`config.mk`:
```
export PLATFORM = asap7
export DESIGN_NAME = mole_spawner
export DESIGN_NICKNAME = d
export VERILOG_FILES = /design/src/rtl/mole_spawner_pkg.sv /design/src/rtl/mole_spawner_lfsr16.sv /design/src/rtl/mole_spawner.sv
export SDC_FILE = /design/constraint.sdc
export NUM_CORES = 1
export LEC_CHECK = 0
export ABC_CLOCK_PERIOD_IN_PS = 490
export BUFFER_PORTS_ARGS = -buffer_cell BUFx4_ASAP7_75t_R
export CAP_MARGIN = 20
export CORE_MARGIN = 1.5
export CORE_UTILIZATION = 53
export CORNER = TC
export DETAILED_ROUTE_END_ITERATION = 10
export PLACE_DENSITY = 0.74
export SLEW_MARGIN = 20
export SYNTH_ARGS = -nofsm -noshare
export SYNTH_HDL_FRONTEND = slang
export SYNTH_SLANG_ARGS = --single-unit
```
`constraint.sdc`:
```
# times in ps, capacitances in fF
create_clock -name clock -period 490 [get_ports clock]
set_input_delay 98 -clock clock [delete_from_list [all_inputs] [get_ports clock]]
set_output_delay 98 -clock clock [all_outputs]
set_load 3 [all_outputs]
```
`src/rtl/mole_spawner_pkg.sv`:
```
// Shared types and constants for the mole spawner: FSM states, mole count,
// LFSR tap mask and small arithmetic helpers.
package mole_spawner_pkg;

    localparam int unsigned NUM_MOLES = 8;
    localparam int unsigned IDX_W     = 3;
    localparam int unsigned CNT_W     = 8;
    localparam int unsigned LFSR_W    = 16;
    localparam int unsigned IVL_W     = 4;
    localparam int unsigned TMO_W     = 8;

    // x^16 + x^14 + x^13 + x^11 + 1 -> taps on bits 15, 13, 12, 10
    localparam logic [LFSR_W-1:0] LFSR_TAPS = 16'hB400;

    typedef enum logic [2:0] {
        ST_IDLE  = 3'd0,
        ST_WAIT  = 3'd1,
        ST_PICK  = 3'd2,
        ST_ISSUE = 3'd3,
        ST_DONE  = 3'd4
    } state_e;

    // One Fibonacci step: shift left, XOR of taps enters bit 0
    function automatic logic [LFSR_W-1:0] lfsr_next(input logic [LFSR_W-1:0] s);
        return {s[LFSR_W-2:0], ^(s & LFSR_TAPS)};
    endfunction

    // Saturating increment for the display counters
    function automatic logic [CNT_W-1:0] sat_inc(input logic [CNT_W-1:0] v);
        return (v == {CNT_W{1'b1}}) ? v : v + CNT_W'(1);
    endfunction

endpackage

```
`src/rtl/mole_spawner_lfsr16.sv`:
```
// Free-running 16-bit Fibonacci LFSR, reloaded with the seed on reset.
module lfsr16
    import mole_spawner_pkg::*;
(
    input  logic              clock,
    input  logic              Mreset_wait,
    input  logic [LFSR_W-1:0] seed,
    output logic [LFSR_W-1:0] q
);

    // Advance one step every clock
    always_ff @(posedge clock or posedge Mreset_wait) begin
        if (Mreset_wait) begin
            q <= seed;
        end else begin
            q <= lfsr_next(q);
        end
    end

endmodule

```
`src/rtl/mole_spawner.sv`:
```
// Game-level mole scheduler: paces spawn attempts from tick, picks an idle
// mole starting at a pseudo-random index, holds its go line until the mole
// leaves hiding (or times out), and ends the round after ROUNDS spawns.
// Optional build macro MOLE_SPAWN_SPEEDUP_EN shortens the tick interval by
// one after every 8th acknowledged spawn (floor 1).
module mole_spawner
    import mole_spawner_pkg::*;
#(
    parameter int unsigned       SPAWN_INTERVAL = 4,
    parameter int unsigned       ROUNDS         = 30,
    parameter logic [LFSR_W-1:0] LFSR_SEED      = 16'hACE1,
    parameter int unsigned       ACK_TIMEOUT    = 255
) (
    input  logic                 clock,
    input  logic                 Mreset_wait,
    input  logic                 start,
    input  logic                 tick,
    input  logic [NUM_MOLES-1:0] hiding,
    output logic [NUM_MOLES-1:0] control,
    output logic [CNT_W-1:0]     spawn_count,
    output logic [CNT_W-1:0]     miss_count,
    output logic                 game_over
);

    logic [LFSR_W-1:0]    lfsr_q;
    state_e               state_q;
    logic [IDX_W-1:0]     idx_q;
    logic [IDX_W-1:0]     probe_q;
    logic [IVL_W-1:0]     ivl_cnt_q;
    logic [TMO_W-1:0]     tmo_q;
    logic [NUM_MOLES-1:0] control_q;
    logic [CNT_W-1:0]     spawn_q;
    logic [CNT_W-1:0]     miss_q;
    logic                 game_over_q;

    logic [CNT_W-1:0]     spawn_d;
    logic                 ack_c;
    logic [IVL_W-1:0]     interval_c;
    logic                 unused_lfsr;

    lfsr16 u_lfsr (
        .clock       (clock),
        .Mreset_wait (Mreset_wait),
        .seed        (LFSR_SEED),
        .q           (lfsr_q)
    );

    // Only the low bits select a mole; the rest just keep the sequence long
    assign unused_lfsr = ^lfsr_q[LFSR_W-1:IDX_W];

    // Acknowledge: the launched mole has left its hiding state
    assign ack_c   = ~hiding[idx_q];
    assign spawn_d = sat_inc(spawn_q);

`ifdef MOLE_SPAWN_SPEEDUP_EN
    logic [IVL_W-1:0] interval_q;

    // Shrink the interval after every 8th acknowledged spawn, restore on game start
    always_ff @(posedge clock or posedge Mreset_wait) begin
        if (Mreset_wait) begin
            interval_q <= IVL_W'(SPAWN_INTERVAL);
        end else if (start && state_q == ST_IDLE) begin
            interval_q <= IVL_W'(SPAWN_INTERVAL);
        end else if (start && state_q == ST_ISSUE && ack_c &&
                     spawn_d != spawn_q && spawn_d[2:0] == 3'd0 &&
                     interval_q > IVL_W'(1)) begin
            interval_q <= interval_q - IVL_W'(1);
        end
    end

    assign interval_c = interval_q;
`else
    assign interval_c = IVL_W'(SPAWN_INTERVAL);
`endif

    // Spawn scheduler FSM with registered outputs
    always_ff @(posedge clock or posedge Mreset_wait) begin
        if (Mreset_wait) begin
            state_q     <= ST_IDLE;
            idx_q       <= '0;
            probe_q     <= '0;
            ivl_cnt_q   <= '0;
            tmo_q       <= '0;
            control_q   <= '0;
            spawn_q     <= '0;
            miss_q      <= '0;
            game_over_q <= 1'b0;
        end else if (!start) begin
            // Counters stay visible until the next game starts
            state_q     <= ST_IDLE;
            control_q   <= '0;
            game_over_q <= 1'b0;
        end else begin
            case (state_q)
                ST_IDLE: begin
                    control_q   <= '0;
                    spawn_q     <= '0;
                    miss_q      <= '0;
                    game_over_q <= 1'b0;
                    ivl_cnt_q   <= '0;
                    state_q     <= ST_WAIT;
                end
                ST_WAIT: begin
                    if (tick) begin
                        if (ivl_cnt_q == interval_c - IVL_W'(1)) begin
                            ivl_cnt_q <= '0;
                            idx_q     <= lfsr_q[IDX_W-1:0];
                            probe_q   <= '0;
                            state_q   <= ST_PICK;
                        end else begin
                            ivl_cnt_q <= ivl_cnt_q + IVL_W'(1);
                        end
                    end
                end
                ST_PICK: begin
                    if (hiding[idx_q]) begin
                        control_q <= NUM_MOLES'(1) << idx_q;
                        tmo_q     <= '0;
                        state_q   <= ST_ISSUE;
                    end else if (probe_q == IDX_W'(NUM_MOLES - 1)) begin
                        miss_q  <= sat_inc(miss_q);
                        state_q <= ST_WAIT;
                    end else begin
                        idx_q   <= idx_q + IDX_W'(1);
                        probe_q <= probe_q + IDX_W'(1);
                    end
                end
                ST_ISSUE: begin
                    if (ack_c) begin
                        control_q <= '0;
                        spawn_q   <= spawn_d;
                        if (spawn_d == CNT_W'(ROUNDS)) begin
                            game_over_q <= 1'b1;
                            state_q     <= ST_DONE;
                        end else begin
                            state_q <= ST_WAIT;
                        end
                    end else if (tmo_q == TMO_W'(ACK_TIMEOUT - 1)) begin
                        control_q <= '0;
                        miss_q    <= sat_inc(miss_q);
                        state_q   <= ST_WAIT;
                    end else begin
                        tmo_q <= tmo_q + TMO_W'(1);
                    end
                end
                ST_DONE: begin
                    control_q   <= '0;
                    game_over_q <= 1'b1;
                end
                default: begin
                    control_q <= '0;
                    state_q   <= ST_IDLE;
                end
            endcase
        end
    end

    assign control     = control_q;
    assign spawn_count = spawn_q;
    assign miss_count  = miss_q;
    assign game_over   = game_over_q;

endmodule
```
Word-level counts from Yosys, hierarchy flattened
Cells that the tools add are included.
{"block": "classes", "reduce_logical": 15, "magnitude_cmp": 1, "eq_ne": 30, "shift": 1, "n_mux": 46, "n_addsub": 6}
{"op": "$mux W8", "n": 14}
{"op": "$mux W3", "n": 16}
{"op": "$pmux W8 S3", "n": 2}
{"op": "$pmux W8 S2", "n": 2}
{"op": "$add A8 B1 Y8 const B", "n": 3}
{"op": "$eq A8 B8 Y1 const B", "n": 3}
{"op": "$ne A2 B2 Y1 const B", "n": 12}
{"op": "$reduce_xor A16 Y1", "n": 1}
{"op": "$ne A3 B3 Y1 const B", "n": 5}
{"op": "$pmux W3 S5", "n": 1}
{"op": "$pmux W3 S2", "n": 2}
{"op": "$reduce_and A3 Y1", "n": 4}
{"op": "$reduce_and A6 Y1", "n": 2}
{"op": "$reduce_and A5 Y1", "n": 2}
{"op": "$eq A8 B5 Y1 const B", "n": 1}
{"op": "$mux W4", "n": 2}
{"op": "$ne A4 B4 Y1 const B", "n": 2}
{"op": "$pmux W4 S2", "n": 1}
{"op": "$reduce_bool A2 Y1", "n": 4}
{"op": "$shl A1 B3 Y8 const A", "n": 1}
{"op": "$add A3 B1 Y3 const B", "n": 2}
{"op": "$eq A3 B2 Y1 const B", "n": 2}
{"op": "$eq A3 B3 Y1 const B", "n": 2}
{"op": "$add A4 B1 Y4 const B", "n": 1}
{"op": "other kinds (9)", "n": 12}
{"block": "word_totals", "register_bits": 62, "wordCells": 109}

Depth between registers and ports, before layout
{"block": "depth", "depth_word": 7, "ltp_mapped": 9, "ltp_nobuf": 6}

Least setup slack after synthesis
Ideal clock, no wire load.
{"block": "synth_timing", "kind": "in2reg", "from": "in hiding[5]", "to": "reg tmo_q[5]", "arrival_ps": 309.5, "setup_ps": 28.4, "required_time_ps": 461.6, "stages": 7, "slack_ps": 152.0, "cell_sequence": "NAND2x1 -> OA211x2 -> AO21x1 -> OR5x1 -> BUFx3 -> OR3x1 -> OAI21x1"}
{"block": "synth_via", "elab_chain_cells": 4}
{"element": "start, declared", "line": "mole_spawner.sv:18", "source": "input logic [NUM_MOLES-1:0] hiding,"}
{"element": "$bmux W1 S3 (*)", "line": "mole_spawner.sv:52, mole_spawner.sv:116"}
{"element": "$mux W1 (implied by the code) (*)", "line": "mole_spawner.sv:52, mole_spawner.sv:116"}
{"element": "$ne A2 B2 Y1 (no line)"}
{"element": "$reduce_and A5 Y1 (no line) (*)"}
{"element": "end signal, assigned", "line": "mole_spawner.sv:143", "source": "tmo_q <= tmo_q + TMO_W'(1);"}
{"element": "end, declared", "line": "mole_spawner.sv:30", "source": "logic [TMO_W-1:0] tmo_q;"}
Mark *: on every way between the ends. The rest lies on a longest branch, timed or not. The select of a mux whose other input is x is not followed.
A chain may end at the register's enable or synchronous reset.

Final worst setup path
{"block": "layout_timing", "from": "reg idx_q[2]", "to": "reg tmo_q[1]"}
{"block": "layout_via", "elab_chain_cells": 4}
{"element": "start, declared", "line": "mole_spawner.sv:27", "source": "logic [IDX_W-1:0] idx_q;"}
{"element": "start signal, assigned", "line": "mole_spawner.sv:107", "source": "idx_q <= lfsr_q[IDX_W-1:0];"}
{"element": "start signal, assigned", "line": "mole_spawner.sv:124", "source": "idx_q <= idx_q + IDX_W'(1);"}
{"element": "$bmux W1 S3 (*)", "line": "mole_spawner.sv:52, mole_spawner.sv:116"}
{"element": "$mux W1 (implied by the code) (*)", "line": "mole_spawner.sv:52, mole_spawner.sv:116"}
{"element": "$ne A2 B2 Y1 (no line)"}
{"element": "$reduce_and A5 Y1 (no line) (*)"}
Marks and branches as above.

==> impl.org <==
** Cells and area
- After the flow finishes, the layout carries non-filler instances totaling 541.
- Post-layout instance area :: 60.9 µm²
- The filler cells instantiated in the layout total 548.
- In the final layout, the share of cells above drive strength 1 is 0.269.
- Storage element area :: 23.5 µm²
- Area of combinational cells with multiple inputs :: 24.7 µm²
- Ant. Diodes :: 0
- Number of nets in the final layout :: 476
- From synthesis to final layout, the design area changed by 16.2%.

** Floorplanning
- Height of the die :: 12.9 µm
- Die ar. :: 168 µm²
- Count of standard-cell rows :: 36
- Horizontal die dimension :: 12.9 µm
- For this configuration, the core starts out at a cell density of 0.546.
- Top-Level Pins :: 37
- CORE AREA :: 96.1 µm²

** Routing
- Number of DRC violations after detailed routing :: 0
- The count of nets left with antenna violations once routing finished came out at 0.
- Wirelength, routed :: 975 µm
- Drt wl/cell :: 1.80 µm
- Detail Route M3 WL :: 475 µm
- The first TritonRoute pass finished after 3 iterations.
- Highest routed layer :: M5
- After detailed routing, the number of vias per cell comes to 6.99.
- In the detailed route, the total length drawn on M4 is 99 µm.
- In this run, the number of DRC markers left after iteration 0 of detailed routing was 64.
- Via count of the routed design :: 3,783
- The detailed router put a total of 381 µm of wire on M2.

** STA
- The routed design could run at a clock period as short as 412 ps.
- Number of setup violations in the final report :: 0
- Accumulated negative setup slack :: 0 ps
- Unrepaired setup endpoints after global routing :: false
- Final count of pins violating max slew :: 0
- Headroom to the max-slew limit came out at 0.445.
- Based on the critical path, the design can be clocked at up to 2420 MHz.
- Dividing the final minimum period by the clock period gives 0.842.
- Clock Skew :: 7.34 ps
- For the pin with the worst max-slew slack, the measured transition is 178 ps.
- Final Hold Fails :: 0

** Global route
- For this run the aggregate overflow at the end of global routing stands at 0.
- Largest net degree at the start of global routing :: 38
- In the global route stage, overall resource usage came out at 0.0737.
- Wire length of the first global-routing pass :: 1620 µm
- The number of global-route vias before repair is 3,406.

** Yosys
- The most used flip-flop cell after synthesis is DFFASRHQNx1_ASAP7_75t_R.
- Synthesized flop and latch total :: 62
- The share of synthesized area in the top cell type comes to 0.448.
- Avg Synthesized Cell Area :: 0.141 µm²
- Synthesis handed over a netlist of 371 instances.
- Share of the synthesized netlist area taken by xor and xnor gates :: 0.0153
- For this run, the register share of the synthesized area comes to 0.448.
- DFFASRHQNx1_ASAP7_75t_R is the most common cell in the netlist.
- For this run, the number of Yosys warnings is 1.
- After synthesis, the cell types taking the most area are DFFASRHQNx1_ASAP7_75t_R (45%), OAI21x1_ASAP7_75t_R (5.6%), INVx1_ASAP7_75t_R (4.8%).
- In this run the cell area of the synthesized design comes to 52.4 µm².
- Number of distinct library cell variants in the gate-level netlist after synthesis :: 35
- The post-synthesis compound-gate area fraction is 0.241.
- Top cells by count, synth :: DFFASRHQNx1_ASAP7_75t_R (62), INVx1_ASAP7_75t_R (58), OAI21x1_ASAP7_75t_R (25), OR4x1_ASAP7_75t_R (24), AO21x1_ASAP7_75t_R (21)
- By area, the combinational part of the netlist is dominated by compound AO/OA/AOI/OAI gates.
- Of the total synthesized cell area, the portion taken by full adders, half adders and majority gates is 0.
- Of the total synthesized cell area, the portion taken by AND, OR, NAND and NOR gates is 0.215.
- Library cell occupying the most area in the post-synthesis netlist :: DFFASRHQNx1_ASAP7_75t_R
- Counting flops with an async set or reset pin after synthesis yields a share of 1.00.

** Placement
- Detailed Place HPWL :: 715 µm
- Placer congestion estimate :: 0.524
- Number of placed cells counting well taps :: 525
- Port buffer count :: 36
- Once placement finished, the instance area stood at 59.4 µm².

** Critical path
- The critical path starts at idx_q[2].
- The worst setup path is captured at a flip-flop.
- Along the worst path, the maximum fanout reaches 14.
- Crit path launch type :: flip-flop
- Data arrives at the worst endpoint at 459 ps.
- The worst register-to-register path ends at tmo_q[1].
- Critical Setup Path Class :: reg -> reg
- The worst register-to-register path begins at idx_q[2].
- End point of the critical path :: tmo_q[1]
- The worst register-to-register path has a setup slack of 78 ps.
- The number of cells on the worst reg-to-reg path is 6.
- Data required time of the critical path :: 537 ps

** CTS
- TritonCTS built the clock tree.
- In this run the number of H-tree levels came out at 3.
- Clock tree synthesis found a total of 62 sinks.
- Register clock-pin slew on the reported worst setup and hold paths :: 37 ps
- Worst skew pair latency :: 66 ps
- Clock Tree Root :: BUFx2_ASAP7_75t_R
- Buffers inserted to repair hold after CTS numbered 0.
- TritonCTS created 9 clock buffers.
- Post-CTS repair changed the size of 0 cells.
- Counting along the longest clock path gives a buffer depth of 2.
- Post-CTS setup repair buffer count :: 0

** Power and ir drop
- Leakage power :: 0.0436 µW
- Peak supply drop :: 2730 µV
- The design draws 463 µW.
- Power Dens Cells :: 7600 mW/mm²

** Run status
- The run finished with clean final reports.

** Run
- Maxcap violations :: 0

** Min path
- The tightest min-delay check is of the reg -> reg type.
## flip-flops by register name, summed over array words and instances (netlist names)
name / count
u_lfsr.q: 16
control: 8
miss_count: 8
spawn_count: 8
tmo_q: 8
ivl_cnt_q: 4
idx_q: 3
probe_q: 3
state_q: 3
game_over: 1
## worst max-delay path: stages, from the launching register on
cell and delay [ps]:
DFFASRHQNx1_ASAP7_75t_R 97, INVx1_ASAP7_75t_R 32, OA211x2_ASAP7_75t_R 50, OA21x2_ASAP7_75t_R 44, OR5x1_ASAP7_75t_R 96, XOR2x2_ASAP7_75t_R 52, AND2x2_ASAP7_75t_R 19
## routing by layer
metal	vias up	track usage
M1	1429	-
M2	2095	0.177
M3	229	0.142
M4	30	0.0243
M5	0	0.0186
M6	0	0
M7	-	0
## through the flow
step	hold WS [ps]	utilization	worst slack (ps)
2_1_floorplan	46.6	-	142
3_3_place_gp	47.0	0.619	95.3
3_5_place_dp	47.5	0.619	91.8
4_1_cts	42.0	0.634	81.6
5_1_grt	45.1	0.634	66.6
6_report	41.9	0.634	77.5
## cell usage in the layout (no fill, tap or decap), drive strengths merged, types with 14 or more instances in the layout
cell,instances
DFFASRHQN,62
TIEHI,62
INV,62
BUF,50
OAI21,25
OR4,24
AO21,21
OA21,19
NOR2,18
OA211,15
NAND2,14
AND2,14
## final cells by class
cell class / instances / share of cell area
tap: 72 / 0.0345
inverter: 58 / 0.0419
clock inverter: 4 / 0.00575
timing repair buffer: 38 / 0.0632
tie: 62 / 0.0445
clock buffer: 12 / 0.0182
sequential: 62 / 0.386
multi-input combinational: 233 / 0.406
## power breakdown
group / internal [µW] / switching, µW
Combinational: 93.6 / 110
Sequential: 130 / 30.8
Clock: 39.7 / 58.9
Total: 263 / 200
## logic make-up after synthesis
kind of cell | Yosys count
and+or+nand+nor | 120
AOI/OAI and AO/OA | 108
buffers and inverters | 75
DFF | 62
xor gates and xnor gates | 5
other | 1
## how the worst min path moves through the flow
stage            startpoint           end  slack (ps)  depth (start not counted)
6_report        u_lfsr.q[4]   u_lfsr.q[5]          42                          1
3_3_place_gp   u_lfsr.q[11]  u_lfsr.q[12]          47                          1
3_5_place_dp   u_lfsr.q[11]  u_lfsr.q[12]          47                          1
2_1_floorplan   u_lfsr.q[9]  u_lfsr.q[10]          47                          1
4_1_cts         u_lfsr.q[4]   u_lfsr.q[5]          42                          1
5_1_grt         u_lfsr.q[4]   u_lfsr.q[5]          45                          1
Note: power is estimated with default switching activity, not from simulation.
